[config.mk]
export PLATFORM = ihp-sg13g2
export DESIGN_NAME = ball_engine
export DESIGN_NICKNAME = d
export VERILOG_FILES = /design/src/rtl/ball_engine_pkg.sv /design/src/rtl/tick_divider.sv /design/src/rtl/ball_engine.sv
export SDC_FILE = /design/constraint.sdc
export NUM_CORES = 1
export LEC_CHECK = 0
export ABC_AREA = 1
export BUFFER_PORTS_ARGS = -buffer_cell sg13g2_buf_2
export CORE_MARGIN = 24
export CORE_UTILIZATION = 35
export DETAILED_ROUTE_END_ITERATION = 8
export PLACE_DENSITY = 0.57
export SYNTH_ARGS = -nofsm -noshare
export SYNTH_HDL_FRONTEND = slang
export SYNTH_SLANG_ARGS = --single-unit
[constraint.sdc]
create_clock -name clock -period 4.9 [get_ports clock]
set_input_delay 0.735 -clock clock [delete_from_list [all_inputs] [get_ports clock]]
set_output_delay 0.735 -clock clock [all_outputs]
set_load 0.005 [all_outputs]
[src/rtl/ball_engine_pkg.sv]
// rtl/ball_engine_pkg.sv - shared bounce codes, FSM encodings and screen defaults
package ball_engine_pkg;

    localparam logic [1:0] BOUNCE_NONE   = 2'b00;
    localparam logic [1:0] BOUNCE_PADDLE = 2'b01;
    localparam logic [1:0] BOUNCE_WALL   = 2'b10;
    localparam logic [1:0] BOUNCE_SCORE  = 2'b11;

    localparam logic [0:0] ST_SERVE_WAIT = 1'b0;
    localparam logic [0:0] ST_MOVING     = 1'b1;

    localparam int DEF_SCREEN_X = 640;
    localparam int DEF_SCREEN_Y = 480;

    // Combine two event codes keeping the most important one: score > paddle > wall.
    function automatic logic [1:0] merge_bounce(input logic [1:0] a, input logic [1:0] b);
        if (a == BOUNCE_SCORE || b == BOUNCE_SCORE) return BOUNCE_SCORE;
        if (a == BOUNCE_PADDLE || b == BOUNCE_PADDLE) return BOUNCE_PADDLE;
        if (a == BOUNCE_WALL || b == BOUNCE_WALL) return BOUNCE_WALL;
        return BOUNCE_NONE;
    endfunction

endpackage

[src/rtl/tick_divider.sv]
// rtl/tick_divider.sv - free-running divider producing a one-cycle motion tick
module tick_divider #(
    parameter int TICK_DIV = 15
) (
    input  logic        clock,
    input  logic        reset,
    output logic        tick,
    output logic [15:0] count
);

    localparam logic [15:0] LAST = 16'(TICK_DIV - 1);

    logic [15:0] count_q;
    logic [15:0] count_d;

    always_comb begin
        count_d = count_q + 16'd1;
        if (count_q == LAST) count_d = '0;
    end

    always_ff @(posedge clock or posedge reset) begin
        if (reset) count_q <= '0;
        else       count_q <= count_d;
    end

    assign tick  = (count_q == LAST);
    assign count = count_q;

endmodule

[src/rtl/ball_engine.sv]
// rtl/ball_engine.sv - pong ball: serve timing, bounce handling, motion and pixel query
module ball_engine
    import ball_engine_pkg::*;
#(
    parameter int         SCREEN_X    = DEF_SCREEN_X,
    parameter int         SCREEN_Y    = DEF_SCREEN_Y,
    parameter int         WIDTH       = 6,
    parameter int         HEIGHT      = 6,
    parameter int         TICK_DIV    = 15,
    parameter int         SPEED_MAX   = 4,
    parameter int         SERVE_TICKS = 60,
    parameter logic [2:0] COLOR       = 3'b111
) (
    input  logic       clock,
    input  logic       reset,
    input  logic [9:0] row,
    input  logic [9:0] col,
    input  logic [1:0] bounce,
    output logic [2:0] rgb,
    output logic [9:0] pos_x,
    output logic [9:0] pos_y,
    output logic [7:0] size_x,
    output logic [7:0] size_y,
    output logic [2:0] speed,
    output logic       serving
);

    localparam logic [9:0]         CTR_X      = 10'((SCREEN_X - WIDTH) / 2);
    localparam logic [9:0]         CTR_Y      = 10'((SCREEN_Y - HEIGHT) / 2);
    localparam logic signed [10:0] LIM_X      = 11'(SCREEN_X - WIDTH);
    localparam logic signed [10:0] LIM_Y      = 11'(SCREEN_Y - HEIGHT);
    localparam logic [2:0]         SPD_MAX    = 3'(SPEED_MAX);
    localparam logic [15:0]        SERVE_LAST = 16'(SERVE_TICKS - 1);

    logic        tick;
    logic [15:0] div_count;
    logic        div_unused;

    tick_divider #(.TICK_DIV(TICK_DIV)) u_tick_divider (
        .clock (clock),
        .reset (reset),
        .tick  (tick),
        .count (div_count)
    );

    assign div_unused = ^div_count;

    logic [0:0]  state_q, state_d;
    logic [15:0] serve_q, serve_d;
    logic [1:0]  pend_q, pend_d;
    logic [9:0]  pos_x_q, pos_x_d;
    logic [9:0]  pos_y_q, pos_y_d;
    logic [2:0]  speed_q, speed_d;
    logic        dir_x_q, dir_x_d;
    logic        dir_y_q, dir_y_d;

    logic [1:0]         evt;
    logic [2:0]         spd;
    logic               dx, dy;
    logic signed [10:0] step, nx, ny;

    always_comb begin
        evt     = merge_bounce(pend_q, bounce);
        state_d = state_q;
        serve_d = serve_q;
        pend_d  = tick ? BOUNCE_NONE : evt;
        pos_x_d = pos_x_q;
        pos_y_d = pos_y_q;
        speed_d = speed_q;
        dir_x_d = dir_x_q;
        dir_y_d = dir_y_q;
        spd     = speed_q;
        dx      = dir_x_q;
        dy      = dir_y_q;
        step    = '0;
        nx      = '0;
        ny      = '0;
        if (tick) begin
            if (state_q == ST_SERVE_WAIT) begin
                // Any event seen while waiting to serve is dropped.
                if (serve_q == SERVE_LAST) begin
                    state_d = ST_MOVING;
                    serve_d = '0;
                end else begin
                    serve_d = serve_q + 16'd1;
                end
            end else if (evt == BOUNCE_SCORE) begin
                pos_x_d = CTR_X;
                pos_y_d = CTR_Y;
                speed_d = 3'd1;
                dir_x_d = ~dir_x_q;
                serve_d = '0;
                state_d = ST_SERVE_WAIT;
            end else begin
                if (evt == BOUNCE_PADDLE) begin
                    dx = ~dir_x_q;
                    if (speed_q < SPD_MAX) spd = speed_q + 3'd1;
                end
                if (evt == BOUNCE_WALL) dy = ~dir_y_q;
                step = $signed({8'd0, spd});
                nx   = dx ? $signed({1'b0, pos_x_q}) + step : $signed({1'b0, pos_x_q}) - step;
                ny   = dy ? $signed({1'b0, pos_y_q}) + step : $signed({1'b0, pos_y_q}) - step;
                // X is only clamped; goals beyond the edge are judged outside this block.
                if (nx < 11'sd0)       pos_x_d = '0;
                else if (nx > LIM_X)   pos_x_d = LIM_X[9:0];
                else                   pos_x_d = nx[9:0];
                if (ny < 11'sd0) begin
                    pos_y_d = '0;
                    dy      = ~dy;
                end else if (ny > LIM_Y) begin
                    pos_y_d = LIM_Y[9:0];
                    dy      = ~dy;
                end else begin
                    pos_y_d = ny[9:0];
                end
                speed_d = spd;
                dir_x_d = dx;
                dir_y_d = dy;
            end
        end
    end

    always_ff @(posedge clock or posedge reset) begin
        if (reset) begin
            state_q <= ST_SERVE_WAIT;
            serve_q <= '0;
            pend_q  <= BOUNCE_NONE;
            pos_x_q <= CTR_X;
            pos_y_q <= CTR_Y;
            speed_q <= 3'd1;
            dir_x_q <= 1'b1;
            dir_y_q <= 1'b1;
        end else begin
            state_q <= state_d;
            serve_q <= serve_d;
            pend_q  <= pend_d;
            pos_x_q <= pos_x_d;
            pos_y_q <= pos_y_d;
            speed_q <= speed_d;
            dir_x_q <= dir_x_d;
            dir_y_q <= dir_y_d;
        end
    end

    logic in_x, in_y;

    assign in_x = ({1'b0, col} >= {1'b0, pos_x_q}) && ({1'b0, col} < {1'b0, pos_x_q} + 11'(WIDTH));
    assign in_y = ({1'b0, row} >= {1'b0, pos_y_q}) && ({1'b0, row} < {1'b0, pos_y_q} + 11'(HEIGHT));

    assign rgb     = (in_x && in_y) ? COLOR : 3'b000;
    assign pos_x   = pos_x_q;
    assign pos_y   = pos_y_q;
    assign size_x  = 8'(WIDTH);
    assign size_y  = 8'(HEIGHT);
    assign speed   = speed_q;
    assign serving = (state_q == ST_SERVE_WAIT);

endmodule

==> flow_summary.ini, run 1 <==
[cells_and_area]
fin_util_pct = 41.2
layout_commonest_cell = inv_1
final_cell_mix = 106 x inv_1, 97 x nand2_1, 81 x nor2_1, 59 x dfrbpq_1, 49 x buf_2
drive_gt1_share_pct = 14.2
nets = 737
antenna_cells = 0
stdcell_count = 716
area_delta_synth_final_pct = 14.6

[logic_synthesis]
synth_cells = 647
netlist_area_mm2 = 0.00798
synth-xor-area-share_pct = 9.46
post-synth-top-area-cell = dfrbpq_1
ys_ff_latch = 59
synthMuxAreaShare_pct = 0
synth_ff_type = dfrbpq_1
ys_types = 32
synth_comb_area_leader = simple AND/OR/NAND/NOR gates
synth_compound_area_share_pct = 9.95
ys_seq_area_share_pct = 36.2
ys_warn_count = 1
synth_simple_gate_area_share_pct = 33.6
synth_top_area_share_pct = 36.2
syn_area_per_cell_um2 = 12.3
synth.area.top_cells = dfrbpq_1 36%, nand2_1 8.8%, xnor2_1 8.2%

[power_and_ir_drop]
vdd_ir_drop_max_v = 0.00240
clkPwrFrac_pct = 48.7
combPwrFrac_pct = 6.4
swShare_pct = 17.4
power_density_mw_per_mm2 = 152
internal_power_mw = 1.15
p_switching_mw = 0.242
finalPower_mw = 1.39
power_frac_seq_pct = 45.0
power.leakage_nw = 858

[worst_setup_path]
critPathLaunch = bounce[1]
crit_path_end = pos_x[2]
ff2ff_setup_slack_ns = 2.18
r2r-end = pos_x[2]
cp_slowest_stage_delay_ns = 0.41
reg2reg_from = pend_q[1]
cp_max_fo = 8
endpoint_kind = flop
start_kind = input port
setup.worst_path.class = input port to flop
cp_slowest_cell = nand3_1
path_common_cell = nand2_2
cp_cell_sequence = buf_2 > nand2_2 > nand2_2 > nor2b_2 > nand2_1 > nand2_1 > nand2_2 > nand3_1 > nand3_1 > a21oi_1 > a21oi_2 > o21ai_1 > nand2_2 > nand2_2 > nand2_2 > nand3_1 > nand3_1 > nand3_1 > nand2_2 > o21ai_1 > nand3_1 > nand2_2 > nand2_2 > nand2_1
worstRegToRegCells = 23
arrival_ns = 3.21
worstPathRequired_ns = 5.06

[route]
drt_first_pass_iters = 4
drt-total-wl_um = 15600
drt-initial-drc-count = 146
num_vias = 4076
ant_nets = 0
wire_per_inst_um = 21.8
vias_per_cell = 5.69
drc_errors = 0

[timing]
holdWs_ns = 0.278
setup-tns-final_ns = 0
period_share_pct = 62.2
max_freq_ghz = 0.328
max-slew-margin-rel_pct = 79.6
finalSetupViolations = 0
maxSlewViolCount = 0
worst_slew_pin_slew_ns = 0.512
grt_setup_unrepaired = no
clock_skew_ns = 0.0286
hold_viol = 0
min_period_ns = 3.05
fanout_violations = 1

[floorplan]
die_area_mm2 = 0.0396
core-area_mm2 = 0.0222
num_rows = 39
start_util_pct = 35.9
ios = 67
die_y_um = 199
tap_cells = 0
dieWidth_um = 199

[global_route]
grt_max_degree = 17
overflow = 0
grt_usage_pct = 5.39
grt_pass1_vias = 4197
grt_pass1_wl_um = 25100
antenna_found_initial = 0

[outcome]
status = finished with violations
failed_checks = max-fanout violations

[cts]
cts_setup_buffers = 0
numClockSinks = 59
cts_resized = 0
numCtsBuffers = 17
clockBufferDepth = 2
clkTransAtPathRegs_ns = 0.03
cts_tree = built
root_buffer = buf_8
hold_buffers = 0
clk_latency_ns = 0.30
htree_levels = 4

[worst_hold_path]
min_path_type = flop to flop

[placement]
place_congestion = 0.522
dp.cells = 694
port_buffers = 49
hpwl_um = 12800

[flow_run]
maxCapViolCount = 0
## per-stage QoR
stage | cell area [um2] | setup WS (ns)
after floorplan | 8090 | 2.15
final | 9150 | 1.85
after CTS | 9150 | 1.85
after detailed placement | 8370 | 1.55
after global placement | 8370 | 1.65
after global routing | 9150 | 1.52
## area by class of cell
class,instances,area [um2]
Clock inverter,5,27.2
Multi-Input combinational cell,451,4230
Clock buffer,17,749
Inverter,105,586
Timing Repair Buffer,62,539
Sequential cell,59,2890
Fill cell,1439,13100
Tie cell,17,123
## worst min-delay path by stage
| stage | startpoint | endpoint | slack (ns) | depth (start not counted) |
|---|---|---|---|---|
| after floorplan | u_tick_divider.count[0] | u_tick_divider.count[0] | 0.26 | 1 |
| after global placement | u_tick_divider.count[13] | u_tick_divider.count[13] | 0.27 | 1 |
| after detailed placement | dir_x_q | dir_x_q | 0.27 | 1 |
| after CTS | dir_x_q | dir_x_q | 0.28 | 1 |
| after global routing | u_tick_divider.count[13] | u_tick_divider.count[13] | 0.30 | 1 |
| final | u_tick_divider.count[13] | u_tick_divider.count[13] | 0.28 | 1 |
## power groups by stage
stage                     clock network (mW)  logic [mW]  registers [mW]
after floorplan                            0      0.0735           0.631
after global placement                     0      0.0864           0.630
after detailed placement                   0      0.0875           0.630
after CTS                              0.684      0.0880           0.625
after global routing                   0.713      0.0994           0.624
final                                  0.676      0.0883           0.625
## per-layer routing
metal   track usage (%)  wire (um)
Metal2             13.4       8680
Metal5                0          0
Metal4                0        175
Metal3             8.66       6780
## worst max-delay path: cells and delay by family
family	cells	cell delay (ns)
AND/OR/NAND/NOR	19	1.78
AO/OA/AOI/OAI	4	0.62
buffers and inverters	1	0.07
## synth_stat cells (7+ instances only)
master    number
nor2b_1        8
nor3_1        31
nand2_1       97
nand2b_1      10
a221oi_1       8
a21oi_1       14
nand3_1       37
nand2_2       25
inv_1        101
o21ai_1       42
xor2_1         7
dfrbpq_1      59
xnor2_1       45
a22oi_1       13
buf_1         26
nand4_1       12
nor2_1        81
## sequential cells by signal, summed over array words and instances (netlist names)
| signal | cells |
|---|---|
| serve_q | 16 |
| dir_y_q | 1 |
| u_tick_divider.count | 16 |
| speed | 3 |
| state_q | 1 |
| pos_y | 9 |
| dir_x_q | 1 |
| pos_x | 10 |
| pend_q | 2 |
## cell families (layout without fill, tap and decap cells)
| logic type | after synthesis | after routing |
|---|---|---|
| simple gates | 320 | 320 |
| other cells | 2 | 17 |
| flops | 59 | 59 |
| buf+inv | 135 | 189 |
| xor+xnor | 52 | 52 |
| compound gates | 79 | 79 |
(Power assumes the default switching activity.)
==> run 2, diff against run 1 <==
--- a/config.mk
+++ b/config.mk
@@ -10,7 +10,7 @@
 export CORE_MARGIN = 24
 export CORE_UTILIZATION = 35
 export DETAILED_ROUTE_END_ITERATION = 8
-export PLACE_DENSITY = 0.57
+export PLACE_DENSITY = 0.59
 export SYNTH_ARGS = -nofsm -noshare
 export SYNTH_HDL_FRONTEND = slang
 export SYNTH_SLANG_ARGS = --single-unit
==> constraint.sdc (replaced) <==
create_clock -name clock -period 2.65 [get_ports clock]
set_input_delay 0.3975 -clock clock [delete_from_list [all_inputs] [get_ports clock]]
set_output_delay 0.3975 -clock clock [all_outputs]
set_load 0.005 [all_outputs]
==> flow_summary.ini, run 2 (synthesis gave the netlist of run 1 again) <==
[outcome]
status = finished with violations
failed_checks = max-fanout violations

[global_route]
grt_pass1_wl_um = 25100
grt_pass1_vias = 4166
grt_usage_pct = 5.39
overflow = 0
antenna_found_initial = 0
grt_max_degree = 17

[timing]
max_freq_ghz = 0.411
timing.final.ws_setup_ns = 0.216
fanout_violations = 1
hold_viol = 0
maxSlewViolCount = 0
max-slew-margin-rel_pct = 78.7
clock_skew_ns = 0.00945
holdWs_ns = 0.277
min_period_ns = 2.43
finalSetupViolations = 0
period_share_pct = 91.8
grt_setup_unrepaired = no
setup-tns-final_ns = 0
worst_slew_pin_slew_ns = 0.534

[power_and_ir_drop]
vdd_ir_drop_max_v = 0.00477
power_density_mw_per_mm2 = 279
power_frac_seq_pct = 44.7
clkPwrFrac_pct = 48.4
power.leakage_nw = 849
internal_power_mw = 2.13
combPwrFrac_pct = 6.9
swShare_pct = 17.7
p_switching_mw = 0.458

[floorplan]
start_util_pct = 35.9
tap_cells = 0
ios = 67
die_y_um = 199
die_area_mm2 = 0.0396
dieWidth_um = 199
core-area_mm2 = 0.0222
num_rows = 39

[cells_and_area]
stdcell_count = 732
drive_gt1_share_pct = 14.3
area_delta_synth_final_pct = 16.1
antenna_cells = 0
layout_commonest_cell = inv_1
final_cell_mix = 106 x inv_1, 97 x nand2_1, 81 x nor2_1, 59 x dfrbpq_1, 52 x buf_2
nets = 753

[worst_setup_path]
cp_max_fo = 8
cp_slowest_stage_delay_ns = 0.19
path_common_cell = nand2_2
cp_slowest_cell = dfrbpq_1
ff2ff_setup_slack_ns = 0.22
endpoint_kind = flop
start_kind = flop
worstPathRequired_ns = 2.82
arrival_ns = 2.61
cp_cell_sequence = inv_1 > nand2_2 > nor2b_2 > buf_1 > xnor2_1 > and2_1 > nand2_2 > o21ai_1 > xnor2_1 > o21ai_1 > nand2_2 > nand2_2 > nand2_2 > nand3_1 > nand3_1 > nand3_1 > nand2_2 > o21ai_1 > nand3_1 > buf_2 > nand2_2 > nand2_2 > nand2_1
setup.worst_path.class = flop to flop

[worst_hold_path]
min_path_type = flop to flop

[placement]
hpwl_um = 12800
port_buffers = 49
place_congestion = 0.523
pre_cts_ws_ns = -0.0442
dp.cells = 706

[route]
drt-initial-drc-count = 162
vias_per_cell = 5.67
drt_first_pass_iters = 4
ant_nets = 0
wire_per_inst_um = 21.6
drt-total-wl_um = 15800
drc_errors = 0
num_vias = 4153

[cts]
clockBufferDepth = 2
htree_levels = 4
clk_latency_ns = 0.29
hold_buffers = 0
cts_tree = built
root_buffer = buf_8
numClockSinks = 59
numCtsBuffers = 17
cts_resized = 0
clkTransAtPathRegs_ns = 0.03

[flow_run]
maxCapViolCount = 0
[run 2: changes by cell type in the layout (fill, tap and decap cells not counted)]
cell / previous run / this run
buf_1: 13 / 26
buf_2: 49 / 52
[run 2: critical path, delay by kind of cell (launching register included)]
kind	cells	cell delay (ns)
xor gates and xnor gates	2	0.25
buffers and inverters	3	0.32
DFF	1	0.19
AOI/OAI and AO/OA	3	0.43
and+or+nand+nor	15	1.14
[run 2: layout make-up]
cell class	instances	area, um2
Timing Repair Buffer	78	660
Clock inverter	5	27.2
Tie cell	17	123
Fill cell	1444	12900
Multi-Input combinational cell	451	4230
Inverter	105	586
Sequential cell	59	2890
Clock buffer	17	749
[run 2: repair_timing]
item,4_1_cts,5_1_grt
endpoints found under the hold margin,0,0
setup buffers,0,4
endpoints found under the setup margin,0,6
[run 2: metrics by stage]
stage / power, mW / cell area (um2) / util (%)
after CTS: 2.60 / 9240 / 41.6
after floorplan: 1.30 / 8090 / -
after global placement: 1.33 / 8460 / 38.1
after global routing: 2.66 / 9270 / 41.7
final: 2.59 / 9270 / 41.7
after detailed placement: 1.34 / 8460 / 38.1
[run 2: power groups by stage]
stage	clock network [mW]	logic, mW	registers (mW)
2_1_floorplan	0	0.136	1.17
3_3_place_gp	0	0.167	1.16
3_5_place_dp	0	0.171	1.17
4_1_cts	1.27	0.171	1.16
5_1_grt	1.31	0.198	1.16
6_report	1.25	0.177	1.16
[run 2: layer usage]
layer,wire [um],global-route usage [%]
Metal2,8410,13.1
Metal3,7070,8.85
Metal4,299,0.0338
Metal5,0,0
[run 2: final timing paths]
path                            cells after the start                startpoint                        to
worst min-delay path                                1  u_tick_divider.count[15]  u_tick_divider.count[15]
worst max-delay path                               23                 pend_q[0]                  pos_x[0]
worst min register to register                      1  u_tick_divider.count[15]  u_tick_divider.count[15]
min in group asynchronous                           2                     reset  u_tick_divider.count[15]
max in group asynchronous                           4                     reset                  pos_x[7]
worst max register to register                     23                 pend_q[0]                  pos_x[0]
==> run 3, diff against run 2 <==
--- a/config.mk
+++ b/config.mk
@@ -5,12 +5,12 @@
 export SDC_FILE = /design/constraint.sdc
 export NUM_CORES = 1
 export LEC_CHECK = 0
-export ABC_AREA = 1
 export BUFFER_PORTS_ARGS = -buffer_cell sg13g2_buf_2
-export CORE_MARGIN = 24
+export CORE_MARGIN = 35
 export CORE_UTILIZATION = 35
 export DETAILED_ROUTE_END_ITERATION = 8
-export PLACE_DENSITY = 0.59
+export PLACE_DENSITY = 0.58
+export SLEW_MARGIN = 40
 export SYNTH_ARGS = -nofsm -noshare
 export SYNTH_HDL_FRONTEND = slang
 export SYNTH_SLANG_ARGS = --single-unit
==> flow_summary.ini, run 3 <==
[outcome]
status = finished with violations
failed_checks = max-fanout violations

[route]
drt_first_pass_iters = 4
ant_nets = 0
vias_per_cell = 6.54
wire_per_inst_um = 26.4
wl_metal3_um = 9480
drc_errors = 0
drt-initial-drc-count = 303
wl_metal2_um = 10600
num_vias = 5180
route.metal4.wl_um = 778
drt-total-wl_um = 20900

[timing]
maxSlewViolCount = 0
timing.final.ws_setup_ns = 0.209
worst_slew_pin_slew_ns = 0.343
max-slew-margin-rel_pct = 86.3
period_share_pct = 92.1
setup-tns-final_ns = 0
max_freq_ghz = 0.410
clock_skew_ns = 0.00626
min_period_ns = 2.44
fanout_violations = 1
grt_setup_unrepaired = no
hold_viol = 0
finalSetupViolations = 0

[cts]
numClockSinks = 59
clockBufferDepth = 2
hold_buffers = 0
numCtsBuffers = 17
clk_latency_ns = 0.29
root_buffer = buf_8
cts_tree = built
htree_levels = 4
clkTransAtPathRegs_ns = 0.03

[worst_setup_path]
cp_slowest_cell = dfrbpq_1
start_kind = flop
arrival_ns = 2.04
endpoint_kind = primary output
cp_max_fo = 7
worstPathRequired_ns = 2.25
path_common_cell = a221oi_1
cp_cell_sequence = nor3_1 > nand2_1 > inv_1 > nand3_1 > o21ai_1 > a221oi_1 > a221oi_1 > nand4_1 > a221oi_1 > buf_2
setup.worst_path.class = flop to primary output
cp_slowest_stage_delay_ns = 0.24

[logic_synthesis]
ys_ff_latch = 59
synth_top_area_share_pct = 31.9
synth.area.top_cells = dfrbpq_1 32%, o21ai_1 7.9%, nor2_1 5.9%
yosysMostFrequentCell = o21ai_1
netlist_area_mm2 = 0.00905
synthTopCellsByCount = 79 x o21ai_1, 73 x nor2_1, 66 x buf_1, 64 x nand2_1, 59 x dfrbpq_1
ys_seq_area_share_pct = 31.9
ys_warn_count = 1
synth_ff_type = dfrbpq_1
synth_cells = 718
post-synth-top-area-cell = dfrbpq_1
ys_types = 34
syn_area_per_cell_um2 = 12.6

[cells_and_area]
drive_gt1_share_pct = 10.7
antenna_cells = 0
nets = 813
final_cell_mix = 79 x o21ai_1, 73 x nor2_1, 64 x nand2_1, 59 x buf_1, 55 x dfrbpq_1
area_delta_synth_final_pct = 13.7
layout_commonest_cell = o21ai_1

[floorplan]
tap_cells = 0
die_y_um = 231
num_rows = 41
ios = 67
core-area_mm2 = 0.0248
start_util_pct = 36.4
die_area_mm2 = 0.0533
dieWidth_um = 231

[global_route]
grt_pass1_wl_um = 32500
grt_usage_pct = 5.05
grt_max_degree = 17
antenna_found_initial = 0
overflow = 0
grt_pass1_vias = 5036

[placement]
pre_cts_ws_ns = 0.0270
place_congestion = 0.508
hpwl_um = 16700
port_buffers = 49

[flow_run]
maxCapViolCount = 0

[power_and_ir_drop]
power.leakage_nw = 959
power_density_mw_per_mm2 = 374
vdd_ir_drop_max_v = 0.00408

[worst_hold_path]
min_path_type = flop to flop
-- run 3: power breakdown --
part           switching [mW]  internal [mW]  total (mW)
clock                   0.355          0.907        1.26
sequential             0.0968           1.34        1.44
combinational           0.685          0.462        1.15
-- run 3: metal layers --
| layer | vias to the layer above | share of wire (%) | global-route usage [%] |
|---|---|---|---|
| Metal5 | - | 0 | 0 |
| Metal4 | 0 | 3.7 | 0.190 |
| Metal3 | 152 | 45 | 8.20 |
| Metal2 | 2387 | 51 | 12.2 |
| Metal1 | 2641 | - | - |
-- run 3: area by class of cell --
type,instances,area [um2]
fillers,1583,14600
multi-input cells,537,5290
flip-flops and latches,59,2900
repair buffers,116,980
clock buffers,17,749
inverters,41,227
tie cells,17,123
clock inverters,5,27.2
-- run 3: metrics by stage --
| step | util, % | power, mW | instances | instance area [um2] | hold slack [ns] |
|---|---|---|---|---|---|
| final | 41.4 | 3.85 | 792 | 10300 | 0.279 |
| after global routing | 41.4 | 4.05 | 792 | 10300 | 0.301 |
| after CTS | 41.1 | 3.85 | 785 | 10200 | 0.282 |
| after global placement | 38.0 | 2.54 | 763 | 9450 | 0.272 |
| after detailed placement | 38.0 | 2.57 | 763 | 9450 | 0.273 |
| after floorplan | - | 2.27 | 733 | 9160 | 0.256 |
-- run 3: final timing paths --
kind                                           from                       end  slack (ns)  cells after the start
max                                        pos_x[3]                    rgb[1]        0.21                     10
min                        u_tick_divider.count[15]  u_tick_divider.count[15]        0.28                      1
max reg2reg                               pend_q[0]                  pos_y[2]        0.29                     14
min reg2reg                u_tick_divider.count[15]  u_tick_divider.count[15]        0.28                      1
max in group asynchronous                     reset                  pos_x[7]        1.70                      4
min in group asynchronous                     reset  u_tick_divider.count[10]        0.42                      2
-- run 3: kinds of logic (layout without fill, tap and decap cells) --
family                 after synthesis  count (layout)  share of synthesized area, %
AND/OR/NAND/NOR                    304             304                          29.6
multiplexers                         4               4                         0.802
other                                2              17                         0.160
AO/OA/AOI/OAI                      185             185                          20.9
XOR/XNOR                            44              44                          7.06
buffers and inverters              120             179                          9.52
flip-flops                          59              59                          31.9
-- run 3: worst max-delay path: cells and delay by family (launching register included) --
family	cells	cell delay, ns
DFF	1	0.24
AOI/OAI and AO/OA	4	0.64
and+or+nand+nor	4	0.64
buffers and inverters	2	0.22
-- run 3: repair_timing --
item	4_1_cts	5_1_grt
setup endpoints to repair	0	3
setup buffers	0	7
gates resized for setup	0	7
